## src/rtl/tdc_stamp_unit.sv

```systemverilog
// -----------------------------------------------------------------------------
// tdc_stamp_unit
//
// Back end for a tapped-delay-line time-to-digital converter. The raw
// carry-chain thermometer vector is sampled every clock, edges on tap 0 are
// detected as hits, and each hit is turned into a timestamp made of a
// free-running coarse count plus a fine position. The fine position is a full
// popcount of the taps that agree with tap 0, so isolated bubbles in the
// thermometer code do not corrupt it. Timestamps are queued in a
// first-word-fall-through FIFO with a valid/ready output handshake.
//
// Ports
//   CLK         sampling / system clock
//   RST_N       asynchronous active-low reset
//   EN          1 = coarse counter runs and hits are recorded
//   CLEAR       synchronous flush (FIFO, coarse counter, drop counter, encode)
//   TAP         raw carry-chain outputs, asynchronous to CLK
//   OUT_DATA    FIFO head {pol, sat, coarse, fine}, 0 when empty
//   OUT_VALID   FIFO head valid
//   OUT_READY   consumer accepts the head entry
//   FIFO_LEVEL  number of occupied FIFO entries
//   DROP_CNT    hits lost to a full FIFO, saturating at 255
// -----------------------------------------------------------------------------
module tdc_stamp_unit #(
  parameter int  NTAPS     = 128,
  parameter int  CW        = 16,
  parameter int  DEPTH     = 8,
  parameter int  EDGE_MODE = 0,
  localparam int FW        = $clog2(NTAPS + 1),
  localparam int AW        = $clog2(DEPTH),
  localparam int DW        = CW + FW + 2
) (
  input  logic             CLK,
  input  logic             RST_N,
  input  logic             EN,
  input  logic             CLEAR,
  input  logic [NTAPS-1:0] TAP,
  output logic [DW-1:0]    OUT_DATA,
  output logic             OUT_VALID,
  input  logic             OUT_READY,
  output logic [AW:0]      FIFO_LEVEL,
  output logic [7:0]       DROP_CNT
);

  localparam bit ACCEPT_RISE = (EDGE_MODE != 1);
  localparam bit ACCEPT_FALL = (EDGE_MODE != 0);

  // Sample pipeline. s1/s2 synchronise the asynchronous tap vector; only
  // tap 0 of the third stage is needed, since it exists purely for edge
  // detection against s2.
  logic [NTAPS-1:0] s1;
  logic [NTAPS-1:0] s2;
  logic             s3;

  // Coarse counter and the copies that travel alongside s1/s2, so a hit is
  // stamped with the count that was loaded on the edge capturing TAP.
  logic [CW-1:0] coarse;
  logic [CW-1:0] coarse_d;
  logic [CW-1:0] c1;
  logic [CW-1:0] c2;

  logic          rise;
  logic          fall;
  logic          hit;
  logic [FW-1:0] match_cnt;
  logic          sat;

  logic          enc_valid;
  logic [DW-1:0] enc_data;

  logic [DW-1:0] mem [DEPTH];
  logic [AW-1:0] wr_ptr;
  logic [AW-1:0] rd_ptr;
  logic [AW:0]   count;
  logic [7:0]    drop_cnt;
  logic          empty;
  logic          full;
  logic          pop;
  logic          wr_ok;
  logic          drop;

  // Next coarse value; the copy c1 takes this same value so the stamp matches
  // the counter as it stands right after the capture edge.
  always_comb begin
    coarse_d = coarse;
    if (CLEAR) begin
      coarse_d = '0;
    end else if (EN) begin
      coarse_d = coarse + 1'b1;
    end
  end

  // Coarse counter register.
  always_ff @(posedge CLK or negedge RST_N) begin
    if (!RST_N) begin
      coarse <= '0;
    end else begin
      coarse <= coarse_d;
    end
  end

  // Tap sampling and coarse copies run every cycle regardless of EN or CLEAR.
  always_ff @(posedge CLK or negedge RST_N) begin
    if (!RST_N) begin
      s1 <= '0;
      s2 <= '0;
      s3 <= 1'b0;
      c1 <= '0;
      c2 <= '0;
    end else begin
      s1 <= TAP;
      s2 <= s1;
      s3 <= s2[0];
      c1 <= coarse_d;
      c2 <= c1;
    end
  end

  assign rise = s2[0] & ~s3;
  assign fall = ~s2[0] & s3;
  assign hit  = EN & ((rise & ACCEPT_RISE) | (fall & ACCEPT_FALL));

  // Full popcount of taps agreeing with tap 0; counting every tap rather than
  // searching for the first transition is what makes bubbles harmless.
  always_comb begin
    match_cnt = '0;
    for (int i = 0; i < NTAPS; i++) begin
      match_cnt = match_cnt + FW'(s2[i] ~^ s2[0]);
    end
  end

  assign sat = (match_cnt == FW'(NTAPS));

  // Encode stage. A hit seen in the same cycle as CLEAR is thrown away.
  always_ff @(posedge CLK or negedge RST_N) begin
    if (!RST_N) begin
      enc_valid <= 1'b0;
      enc_data  <= '0;
    end else if (CLEAR) begin
      enc_valid <= 1'b0;
    end else begin
      enc_valid <= hit;
      if (hit) begin
        enc_data <= {s2[0], sat, c2, match_cnt};
      end
    end
  end

  assign empty = (count == '0);
  assign full  = (count == (AW+1)'(DEPTH));
  assign pop   = ~empty & OUT_READY;
  // A full FIFO still takes the write if the head leaves on the same edge.
  assign wr_ok = enc_valid & (~full | pop);
  assign drop  = enc_valid & full & ~pop;

  // Storage array; contents never need a reset because OUT_DATA is forced to
  // zero whenever the FIFO is empty.
  always_ff @(posedge CLK) begin
    if (wr_ok && !CLEAR) begin
      mem[wr_ptr] <= enc_data;
    end
  end

  // FIFO pointers, occupancy and the saturating drop counter.
  always_ff @(posedge CLK or negedge RST_N) begin
    if (!RST_N) begin
      wr_ptr   <= '0;
      rd_ptr   <= '0;
      count    <= '0;
      drop_cnt <= '0;
    end else if (CLEAR) begin
      wr_ptr   <= '0;
      rd_ptr   <= '0;
      count    <= '0;
      drop_cnt <= '0;
    end else begin
      if (wr_ok) begin
        wr_ptr <= wr_ptr + 1'b1;
      end
      if (pop) begin
        rd_ptr <= rd_ptr + 1'b1;
      end
      case ({wr_ok, pop})
        2'b10:   count <= count + 1'b1;
        2'b01:   count <= count - 1'b1;
        default: count <= count;
      endcase
      if (drop && drop_cnt != 8'hFF) begin
        drop_cnt <= drop_cnt + 8'd1;
      end
    end
  end

  assign OUT_VALID  = ~empty;
  assign OUT_DATA   = empty ? '0 : mem[rd_ptr];
  assign FIFO_LEVEL = count;
  assign DROP_CNT   = drop_cnt;

endmodule

```

## config.mk

```make
export PLATFORM = ihp-sg13g2
export DESIGN_NAME = tdc_stamp_unit
export DESIGN_NICKNAME = d
export VERILOG_FILES = /design/src/rtl/tdc_stamp_unit.sv
export SDC_FILE = /design/constraint.sdc
export NUM_CORES = 1
export LEC_CHECK = 0
export CAP_MARGIN = 20
export CORE_MARGIN = 20
export CORE_UTILIZATION = 40
export CTS_CLUSTER_DIAMETER = 200
export DETAILED_ROUTE_END_ITERATION = 10
export DONT_BUFFER_PORTS = 1
export HOLD_SLACK_MARGIN = 0.06
export PLACE_DENSITY_LB_ADDON = 0.25
export SYNTH_ARGS = -nofsm -noshare
export SYNTH_HDL_FRONTEND = slang
export SYNTH_SLANG_ARGS = --single-unit
```

## constraint.sdc

```tcl
create_clock -name CLK -period 5.1 [get_ports CLK]
set_clock_uncertainty 0.1 [all_clocks]
set_input_delay 1.02 -clock CLK [delete_from_list [all_inputs] [get_ports CLK]]
set_output_delay 1.02 -clock CLK [all_outputs]
set_load 0.02 [all_outputs]
```

==> summary.md, run 1 <==
| Metric | Value |
|---|---|
| Metal4 WL | 2000 um |
| Fin. max-slew vios | 0 |
| Finished Layout Cells | 2537 |
| Tapcell count | 0 |
| Crit path to | enc_data[6] |
| Reg-to-reg endpoint | enc_data[6] |
| Critical Path End Type | flip-flop |
| Critical path type | flip-flop to flip-flop |
| Reg2reg setup slack | 720 ps |
| Synth cell types | 38 |
| Fin. Hold Viols | 0 |
| Placed Instances | about 2400 |
| First-pass GRT wire length | roughly 120000 um |
| Vias in the first global route | 17100 |
| Fillers | 6539 |
| Status | finished, violations left |
| Clk root buf | buf_16 |
| Worst reg2reg startpoint | s2[0] |
| DR WL Metal3 | roughly 34000 um |
| Maximum buffer depth of the clock tree | 3 |
| Port Buffer Count | 0 |
| Setup violators final | 0 |
| Wire length per cell | 31.1 um |
| DIE AREA | between 0.1 and 0.15 mm2 |
| Yosys warnings | 1 |
| DR vias | 16400 |
| Slew @ Worst Pin | 1200 ps |
| Worst EP arrival | 4510 ps |
| Crit start category | flip-flop |
| Tcrit/Tclk final | 0.860 |
| Fmax achieved | 0.228 GHz |
| Max layer used | Metal4 |
| Core Rows | 90 |
| Clock latency on the worst-skew pair | about 350 ps |
| Critical path peak fanout | 8 |
| # Post-CTS Setup Buffers | 0 |
| Post-Synthesis Cells | 2347 |
| Type of the worst min-delay path | flip-flop to flip-flop |
| Post-synth top flop | dfrbpq_1 |
| CTS Buf Count | 84 |
| Max-Cap Viols | 0 |
| Wl on Metal2 | approximately 43000 um |
| Synthesized flop and latch total | approximately 530 |
| Pins over their fanout limit | 2 |
| Setup TNS | 0 ps |
| Netlist Area Pre-Place | about 0.048 mm2 |
| Total GRT Usage | 0.0691 |
| # diodes | 0 |
| Aggregate routed wire length | between 70000 and 80000 um |
| CP required | 5220 ps |
| Initial Utilization | 0.406 |
| Placeable core area | 0.117 mm2 |
| HPWL reported at the end of detailed placement | 57500 um |
| Reg2Reg Depth | 21 |
| Hold-fix buffers, CTS | 0 |
| 1st-pass router iterations | 5 |
| Fin nets | roughly 2700 |
| Clk sinks | between 500 and 600 |
| Final ANT Viol Nets | 0 |
| Post-CTS Resized | 0 |
| Grt total ovfl | 0 |
| CTS tree | built |
| Final GP Congestion | 0.518 |
| Minimum clock period after layout | 4380 ps |
| Mean Syn Cell Area | 20.3 um2 |
| Die H | slightly below 400 um |
| H-tree levels | 4 |
| Initial antenna violation count | 1 |
| Initial DRC Count | around 770 |
| Max-slew headroom | 0.523 |
| Area grow syn2layout | 10.6% |
| Vias/cell | 6.47 |
| Layout cell share with drive strength beyond 1 | 0.0426 |
| RSZ-0062 raised after global routing | no |
| Clk slew on worst S/H paths | 30 ps |
| Die width | 385 um |
| # DRC | 0 |
| Failing checks | max-fanout violations |
| Worst setup path startpoint | s2[0] |
| Largest net degree at the start of global routing | 334 |
| Seq/Total Area, Yosys | 0.549 |
| IO Pins | 172 |
-- cells in the final DEF (no fill, tap or decap), types with 56 or more instances in the layout --
master    Yosys  layout
nand2_1     154     154
buf_1       189     111
xnor2_1     215     215
a21oi_1     136     136
buf_16        0      97
mux2_1      240     240
dfrbpq_1    533     533
nand3_1      56      56
xor2_1       72      72
o21ai_1      99      99
nor2_1      136     136
nand2b_1     61      61
tiehi         1     200
-- state kept, by name, summed over array words and instances, names as in the netlist --
register / flops
DROP_CNT: 8
FIFO_LEVEL: 4
s3: 1
rd_ptr: 3
c2: 16
c1: 16
s1: 128
enc_valid: 1
enc_data: 25
mem: 200
s2: 128
wr_ptr: 3
-- metrics by stage --
stage                util  hold slack (ps)  worst slack (ps)  cell area (um2)
global route        0.449             64.8               218            52600
finish              0.449             84.4               715            52600
floorplan               -             83.6              1520            49000
CTS                 0.448             69.4               719            52600
global placement    0.411             85.1               858            48100
detailed placement  0.411             84.2               737            48100
-- final cells by class --
class                           count  area, um2  area share
Clock buffer                       98       4420      0.0841
Inverter                           32        176     0.00335
Multi-Input combinational cell   1559      19600       0.372
Sequential cell                   533      26100       0.496
Tie cell                          200       1450      0.0276
Timing Repair Buffer              115        871      0.0166
-- worst min-delay path by stage --
stage,start,to,depth (start not counted)
finish,s1[76],s2[76],0
global route,s1[90],s2[90],0
CTS,s1[91],s2[91],0
detailed placement,s1[100],s2[100],0
global placement,s1[94],s2[94],0
floorplan,s1[0],s2[0],0
-- synth_stat cells, types with 18 or more instances --
cell type | instances | area share
a22oi_1 | 27 | 0.0062
a21o_1 | 43 | 0.011
xor2_1 | 72 | 0.022
and2_1 | 45 | 0.0086
mux4_1 | 51 | 0.041
xnor2_1 | 215 | 0.066
nand2_1 | 154 | 0.023
a21oi_1 | 136 | 0.026
nand2b_1 | 61 | 0.012
nor2_1 | 136 | 0.021
mux2_1 | 240 | 0.092
buf_1 | 189 | 0.029
dfrbpq_1 | 533 | 0.55
nor2b_1 | 27 | 0.0051
nand3_1 | 56 | 0.011
nand4_1 | 18 | 0.0041
inv_1 | 31 | 0.0035
buf_2 | 30 | 0.0057
nor3_1 | 36 | 0.0069
and3_1 | 18 | 0.0048
a221oi_1 | 33 | 0.010
o21ai_1 | 99 | 0.019
or2_1 | 27 | 0.0051
-- metal layers --
metal | track usage | vias up
Metal1 | - | 8679
Metal2 | 0.173 | 7431
Metal4 | 0.00221 | 0
Metal5 | 0 | -
Metal3 | 0.108 | 293
-- cells by family after synthesis --
logic type | Yosys count | synth area share
and+or+nand+nor | 641 | 0.118
DFF | 533 | 0.549
AOI/OAI and AO/OA | 339 | 0.0728
muxes | 292 | 0.133
xor gates and xnor gates | 287 | 0.0876
buffers and inverters | 254 | 0.0394
other | 1 | 0.000153
-- critical path: stages (launching register included) --
cell and delay [ps]:
dfrbpq_1 210, buf_1 210, xnor2_1 130, xnor2_1 130, a221oi_1 450, xnor2_1 260, nand3_1 170, and3_1 110
nor4_1 190, xnor2_1 250, xnor2_1 190, xnor2_1 130, xnor2_1 150, xnor2_1 270, xor2_1 190, o21ai_1 210
nand2_2 130, a221oi_1 230, nor3_2 90, a221oi_1 220, xnor2_1 140, mux2_1 100
Power of run 1 is left out: the tool's default activity adds up to more than one toggle a clock period on the data nets, which glitch-free logic cannot reach.
==> inputs of run 2 (changes only) <==
--- a/config.mk
+++ b/config.mk
@@ -5,6 +5,7 @@
 export SDC_FILE = /design/constraint.sdc
 export NUM_CORES = 1
 export LEC_CHECK = 0
+export ABC_AREA = 1
 export CAP_MARGIN = 20
 export CORE_MARGIN = 20
 export CORE_UTILIZATION = 40
@@ -13,6 +14,7 @@
 export DONT_BUFFER_PORTS = 1
 export HOLD_SLACK_MARGIN = 0.06
 export PLACE_DENSITY_LB_ADDON = 0.25
+export RECOVER_POWER = 50
 export SYNTH_ARGS = -nofsm -noshare
 export SYNTH_HDL_FRONTEND = slang
 export SYNTH_SLANG_ARGS = --single-unit
==> run 2 against run 1 <==
Effect of this change: the run ends with max-capacitance violations, max-fanout violations unresolved; fmax fell by 3.3%; cell count rose by 23%; utilization rose by 0.77 points; routed wire length fell by 1.6%; critical endpoint unchanged; largest cell class unchanged.
==> summary.md, run 2 <==
| Metric | Value |
|---|---|
| Status | finished, violations left (unchanged) |
| Failing checks | max-capacitance violations, max-fanout violations (was max-fanout violations) |
| Post-synth top flop | dfrbpq_1 (unchanged) |
| Setup violators final | 0 (unchanged) |
| Reg-to-reg endpoint | enc_data[6] (unchanged) |
| Vias/cell | 5.83 (was 6.47) |
| CTS tree | built (unchanged) |
| Die H | 382 um (was 385 um) |
| Placeable core area | 0.115 mm2 (was 0.117 mm2) |
| CTS Buf Count | 84 (unchanged) |
| Max FFs per register | 200 (unchanged) |
| Layout cell share with drive strength beyond 1 | 0.0666 (was 0.0426) |
| Max-slew headroom | 0.161 (was 0.523) |
| Initial DRC Count | 775 (was 774) |
| Netlist Area Pre-Place | 0.0467 mm2 (was 0.0476 mm2) |
| DIE AREA | 0.146 mm2 (was 0.148 mm2) |
| Mean Syn Cell Area | 16.7 um2 (was 20.3 um2) |
| Max-Cap Viols | 1 (was 0) |
| Worst EP arrival | 4650 ps (was 4510 ps) |
| Final GP Congestion | 0.536 (was 0.518) |
| Largest net degree at the start of global routing | 334 (unchanged) |
| Clk sinks | 533 (unchanged) |
| HPWL reported at the end of detailed placement | 58900 um (was 57500 um) |
| Reg2reg setup slack | 570 ps (was 720 ps) |
| Crit start category | flip-flop (unchanged) |
| Final core occ | 0.456 (was 0.449) |
| Finished Layout Cells | 3124 (was 2537) |
| Maximum buffer depth of the clock tree | 3 (unchanged) |
| Most frequent cell after synthesis | nand2_1 (was dfrbpq_1) |
| Post-synth top area cell | dfrbpq_1 (unchanged) |
| Type of the worst min-delay path | flip-flop to flip-flop (unchanged) |
| Area grow syn2layout | 12.2% (was 10.6%) |
| CP required | 5220 ps (about the same) |
| Slew @ Worst Pin | 2100 ps (was 1200 ps) |
| Max incr delay on CP | 340 ps (was 450 ps) |
| Final ANT Viol Nets | 0 (unchanged) |
| Post-CTS Resized | 0 (unchanged) |
| Fin. Hold Viols | 0 (unchanged) |
| Worst reg2reg startpoint | s2[0] (unchanged) |
| Grt total ovfl | 0 (unchanged) |
| Most frequent cells in the layout | nand2_1, dfrbpq_1, nand3_1, o21ai_1, inv_1 (was dfrbpq_1, mux2_1, xnor2_1, tiehi, nand2_1) |
| Aggregate routed wire length | 77600 um (was 78800 um) |
| Initial Utilization | 0.407 (was 0.406) |
| Fin nets | 3244 (was 2658) |
| Synth top cells by count | nand2_1, dfrbpq_1, nand3_1 (was dfrbpq_1, mux2_1, xnor2_1) |
| Placed Instances | 3022 (was 2436) |
| Synth cell types | 32 (was 38) |
| Largest Register | mem (unchanged) |
| Minimum clock period after layout | 4530 ps (was 4380 ps) |
| Most common cell after layout, fill and taps aside | nand2_1 (was dfrbpq_1) |
| Clock latency on the worst-skew pair | 340 ps (was 350 ps) |
| Critical path peak fanout | 8 (unchanged) |
| Pins over their fanout limit | 2 (unchanged) |
| Fin. max-slew vios | 0 (unchanged) |
| Fmax achieved | 0.221 GHz (was 0.228 GHz) |
| First-pass GRT wire length | 122000 um (was 120000 um) |
| # Post-CTS Setup Buffers | 0 (unchanged) |
| Critical Path End Type | flip-flop (unchanged) |
| Top flop regs | mem x200, s1 x128, s2 x128 (unchanged) |
| # DRC | 0 (unchanged) |
| Total GRT Usage | 0.0691 (about the same) |
| Slowest cell on crit path | dfrbpq_1 (was a221oi_1) |
| Synth area leaders | dfrbpq_1, nand2_1, nand3_1, xnor2_1, o21ai_1 (was dfrbpq_1, mux2_1, xnor2_1, mux4_1, buf_1) |
| Die width | 382 um (was 385 um) |
| Tcrit/Tclk final | 0.889 (was 0.860) |
| Reg2Reg Depth | 46 (was 21) |
| Port Buffer Count | 0 (unchanged) |
| Clk slew on worst S/H paths | 30 ps (about the same) |
| Hold_sp | s1[102] (was s1[76]) |
| DR vias | 18200 (was 16400) |
| IO Pins | 172 (unchanged) |
| Setup TNS | 0 ps (unchanged) |
| Most used cell along the critical path | nand2_2 (was xnor2_1) |
| Tapcell count | 0 (unchanged) |
| Vias in the first global route | 18700 (was 17100) |
| Hold path cells | 0 (unchanged) |
| Core Rows | 89 (was 90) |
| Clk root buf | buf_16 (unchanged) |
| Critical path type | flip-flop to flip-flop (unchanged) |
| H-tree levels | 4 (unchanged) |
| Wire length per cell | 24.8 um (was 31.1 um) |
| RSZ-0062 raised after global routing | no (unchanged) |
| Initial antenna violation count | 1 (unchanged) |
| Yosys top cell area share | 0.559 (was 0.549) |
| 1st-pass router iterations | 4 (was 5) |
| Yosys warnings | 1 (unchanged) |
| Hold Path End | s2[102] (was s2[76]) |
| Post-Synthesis Cells | 2796 (was 2347) |
| Synthesized flop and latch total | 533 (unchanged) |
| Seq/Total Area, Yosys | 0.559 (was 0.549) |
[run 2: cell types whose count changed after synthesis, moves of 82 or more]
cell     delta
o21ai_1   +150
nand2_2    +83
buf_1      -82
mux2_1    -240
inv_1     +177
nand3_1   +224
nand2_1   +381
[run 2: worst max-delay path by stage]
stage / from / to
floorplan: s2[0] / enc_data[6]
global placement: s2[0] / enc_data[6]
detailed placement: s2[0] / enc_data[6]
CTS: s2[0] / enc_data[6]
global route: s2[0] / enc_data[6]
finish: s2[0] / enc_data[6]
[run 2: routing by layer]
| layer | GRT usage | vias to the layer above | routed length (um) |
|---|---|---|---|
| Metal5 | 0 | - | 14 |
| Metal3 | 0.115 | 221 | 34900 |
| Metal1 | - | 9891 | - |
| Metal2 | 0.165 | 8107 | 41300 |
| Metal4 | 0.00114 | 2 | 1340 |
[run 2: metrics by stage]
stage | hold WS [ps] | instance area [um2] | setup slack (ps)
floorplan | 83.6 | 48200 | 1340
global placement | 85.3 | 47900 | 741
detailed placement | 84.2 | 47900 | 563
CTS | 73.4 | 52400 | 546
global route | 76.1 | 52400 | 68.0
finish | 87.5 | 52400 | 568
[run 2: what timing repair did]
action | CTS | global route
setup endpoints to repair | 0 | 0
endpoints found under the hold margin | 1 | 1
hold buffers | 1 | 1
[run 2: worst max-delay path, delay by kind of cell (launching register included)]
kind                      cells  cell delay (ps)
DFF                           1              340
buffers and inverters         7              930
and+or+nand+nor              33             2210
xor gates and xnor gates      3              490
AOI/OAI and AO/OA             3              360
[run 2: final cells by class]
cell class                 count  area [um2]
sequential                   533       26100
clock buffer                  98        4420
fill                        6656       62400
multi-input combinational   1920       18000
antenna                        1        5.44
tie                          200        1450
timing repair buffer         160        1210
inverter                     212        1170
[run 2: cells by family after synthesis]
family | count (synthesis) | synth area share
DFF | 533 | 0.559
and+or+nand+nor | 1241 | 0.222
buffers and inverters | 342 | 0.0550
xor gates and xnor gates | 255 | 0.0792
AOI/OAI and AO/OA | 424 | 0.0848
other | 1 | 0.000155
Power of run 2 is left out for the same reason.
==> inputs of run 3 (changes only) <==
==> constraint.sdc (replaced) <==
create_clock -name CLK -period 3.91 [get_ports CLK]
set_clock_uncertainty 0.1 [all_clocks]
set_input_delay 0.782 -clock CLK [delete_from_list [all_inputs] [get_ports CLK]]
set_output_delay 0.782 -clock CLK [all_outputs]
set_load 0.02 [all_outputs]
==> run 3 against run 2 <==
Effect of this change: worst hold slack got worse by 0.74 ps; count of clock-buffer cells in the layout increased by 1; utilization increased by 2.1 points; routed wire length increased by 3.9%; die area unchanged; worst setup slack got worse by 590 ps; flip-flop and latch count unchanged; the flow finishes with violations (max-capacitance violations, max-fanout violations, negative setup slack); fmax increased by 15%; register-to-register slack got worse by 590 ps.
==> summary.md, run 3 (synthesized netlist as in run 2, its figures left out) <==
| Metric | Value |
|---|---|
| Clk sinks | 533 (unchanged) |
| Worst path depth | 42 (was 46) |
| # DRC | 0 (unchanged) |
| 1st-pass router iterations | 4 (unchanged) |
| Crit start category | flip-flop (unchanged) |
| Minimum clock period after layout | 3940 ps (was 4530 ps) |
| Vias in the first global route | 19300 (was 18700) |
| Aggregate routed wire length | 80600 um (was 77600 um) |
| Setup violators final | 3 (was 0) |
| Slew @ Worst Pin | 2160 ps (was 2100 ps) |
| Initial antenna violation count | 6 (was 1) |
| Initial Utilization | 0.407 (unchanged) |
| Critical Path End Type | flip-flop (unchanged) |
| Type of the worst min-delay path | flip-flop to flip-flop (unchanged) |
| Max-slew headroom | 0.139 (was 0.161) |
| Critical path peak fanout | 8 (unchanged) |
| Area grow syn2layout | 17.3% (was 12.2%) |
| Max FFs per register | 200 (unchanged) |
| Most used cell along the critical path | nand2_2 (unchanged) |
| Setup WS post-layout | -25.6 ps (was 568 ps) |
| Vias/cell | 5.67 (was 5.83) |
| Clk slew on worst S/H paths | 30 ps (about the same) |
| Grt total ovfl | 0 (unchanged) |
| Wire length per cell | 23.9 um (was 24.8 um) |
| DIE AREA | 0.146 mm2 (unchanged) |
| Port Buffer Count | 0 (unchanged) |
| Fin. max-slew vios | 0 (unchanged) |
| Critical path type | flip-flop to flip-flop (unchanged) |
| CP required | 4020 ps (was 5220 ps) |
| Most common cell after layout, fill and taps aside | dfrbpq_1 (was nand2_1) |
| Total GRT Usage | 0.0705 (was 0.0691) |
| Cell family with most CP delay | simple AND/OR/NAND/NOR gates (unchanged) |
| Clock latency on the worst-skew pair | 350 ps (was 340 ps) |
| First-pass GRT wire length | 125000 um (was 122000 um) |
| CP Buf/Inv Count | 8 (was 7) |
| Final ANT Viol Nets | 0 (unchanged) |
| Finished Layout Cells | 3377 (was 3124) |
| # diodes | 0 (was 1) |
| IO Pins | 172 (unchanged) |
| Placeable core area | 0.115 mm2 (unchanged) |
| Worst hold margin | 86.7 ps (was 87.5 ps) |
| Worst Setup Slack post-DPL | -90.6 ps (was 563 ps) |
| Maximum buffer depth of the clock tree | 3 (unchanged) |
| Max-Cap Viols | 1 (unchanged) |
| RSZ-0062 raised after global routing | yes (was no) |
| CTS Buf Count | 85 (was 84) |
| HPWL reported at the end of detailed placement | 60400 um (was 58900 um) |
| Fin nets | 3498 (was 3244) |
| Most frequent cells in the layout | dfrbpq_1, nand2_1, buf_1, nand3_1, o21ai_1 (was nand2_1, dfrbpq_1, nand3_1, o21ai_1, inv_1) |
| Initial DRC Count | 746 (was 775) |
| Status | finished, violations left (unchanged) |
| Largest Register | mem (unchanged) |
| Failing checks | max-capacitance violations, max-fanout violations, negative setup slack (was max-capacitance violations, max-fanout violations) |
| CTS tree | built (unchanged) |
| H-tree levels | 4 (unchanged) |
| Fillers | 6580 (was 6656) |
| DR vias | 19100 (was 18200) |
| Top flop regs | mem x200, s1 x128, s2 x128 (unchanged) |
| Fin. Hold Viols | 0 (unchanged) |
| Max incr delay on CP | 220 ps (was 340 ps) |
| Slowest cell on crit path | dfrbpq_2 (was dfrbpq_1) |
| Hold path cells | 0 (unchanged) |
| Largest net degree at the start of global routing | 334 (unchanged) |
| Tcrit/Tclk final | 1.01 (was 0.889) |
| Worst EP arrival | 4050 ps (was 4650 ps) |
| Pins over their fanout limit | 2 (unchanged) |
| Clk root buf | buf_16 (unchanged) |
| Core Rows | 89 (unchanged) |
| Tapcell count | 0 (unchanged) |
| Layout cell share with drive strength beyond 1 | 0.0918 (was 0.0666) |
| Reg2Reg Depth | 42 (was 46) |
| Final GP Congestion | 0.540 (was 0.536) |
| Placed Instances | 3199 (was 3022) |
| Die width | 382 um (unchanged) |
| Fmax achieved | 0.254 GHz (was 0.221 GHz) |
| Final core occ | 0.477 (was 0.456) |
| Die H | 382 um (unchanged) |
-- run 3: changes by cell type in the layout (fill, tap and decap cells not counted), moves of 5 or more --
| cell | before | now |
|---|---|---|
| a21oi_1 | 129 | 107 |
| a21oi_2 | 7 | 29 |
| buf_1 | 149 | 377 |
| buf_2 | 7 | 18 |
| buf_4 | 2 | 7 |
| buf_8 | 1 | 10 |
| nand2_1 | 535 | 491 |
| nand2_2 | 84 | 128 |
-- run 3: per-layer routing --
layer	part of all wire	wire length, um	global-route usage	vias to the layer above
Metal5	0.0014	109	0	-
Metal4	0.022	1750	0.00151	18
Metal3	0.43	34900	0.114	313
Metal2	0.54	43800	0.172	8417
Metal1	-	-	-	10400
-- run 3: timing repair --
item	in CTS	in global routing
resized for setup	10	89
setup buffers	27	52
hold endpoints to repair	0	1
hold buffers	0	1
pin swaps	23	116
endpoints found under the setup margin	4	8
-- run 3: final timing paths --
| check | start | endpoint | slack [ps] |
|---|---|---|---|
| max in group asynchronous | RST_N | s2[15] | 1170 |
| worst min-delay path | s1[84] | s2[84] | 90 |
| worst max-delay path | s2[0] | enc_data[5] | -30 |
| worst min register to register | s1[84] | s2[84] | 90 |
| worst max register to register | s2[0] | enc_data[5] | -30 |
| min in group asynchronous | RST_N | DROP_CNT[3] | 460 |
-- run 3: through the flow --
| stage | area, um2 | setup TNS (ps) |
|---|---|---|
| 3_5_place_dp | 49300 | -219 |
| 4_1_cts | 54000 | 0 |
| 2_1_floorplan | 48200 | 0 |
| 6_report | 54800 | -63.8 |
| 5_1_grt | 54800 | -2510 |
| 3_3_place_gp | 49300 | 0 |
-- run 3: layout make-up --
| cell class | instances | area [um2] | share of cell area |
|---|---|---|---|
| sequential | 533 | 26100 | 0.476 |
| multi-input combinational | 1920 | 18300 | 0.334 |
| clock buffer | 99 | 4490 | 0.0819 |
| timing repair buffer | 413 | 3250 | 0.0594 |
| tie | 200 | 1450 | 0.0265 |
| inverter | 212 | 1180 | 0.0215 |
Power of run 3 is left out for the same reason.
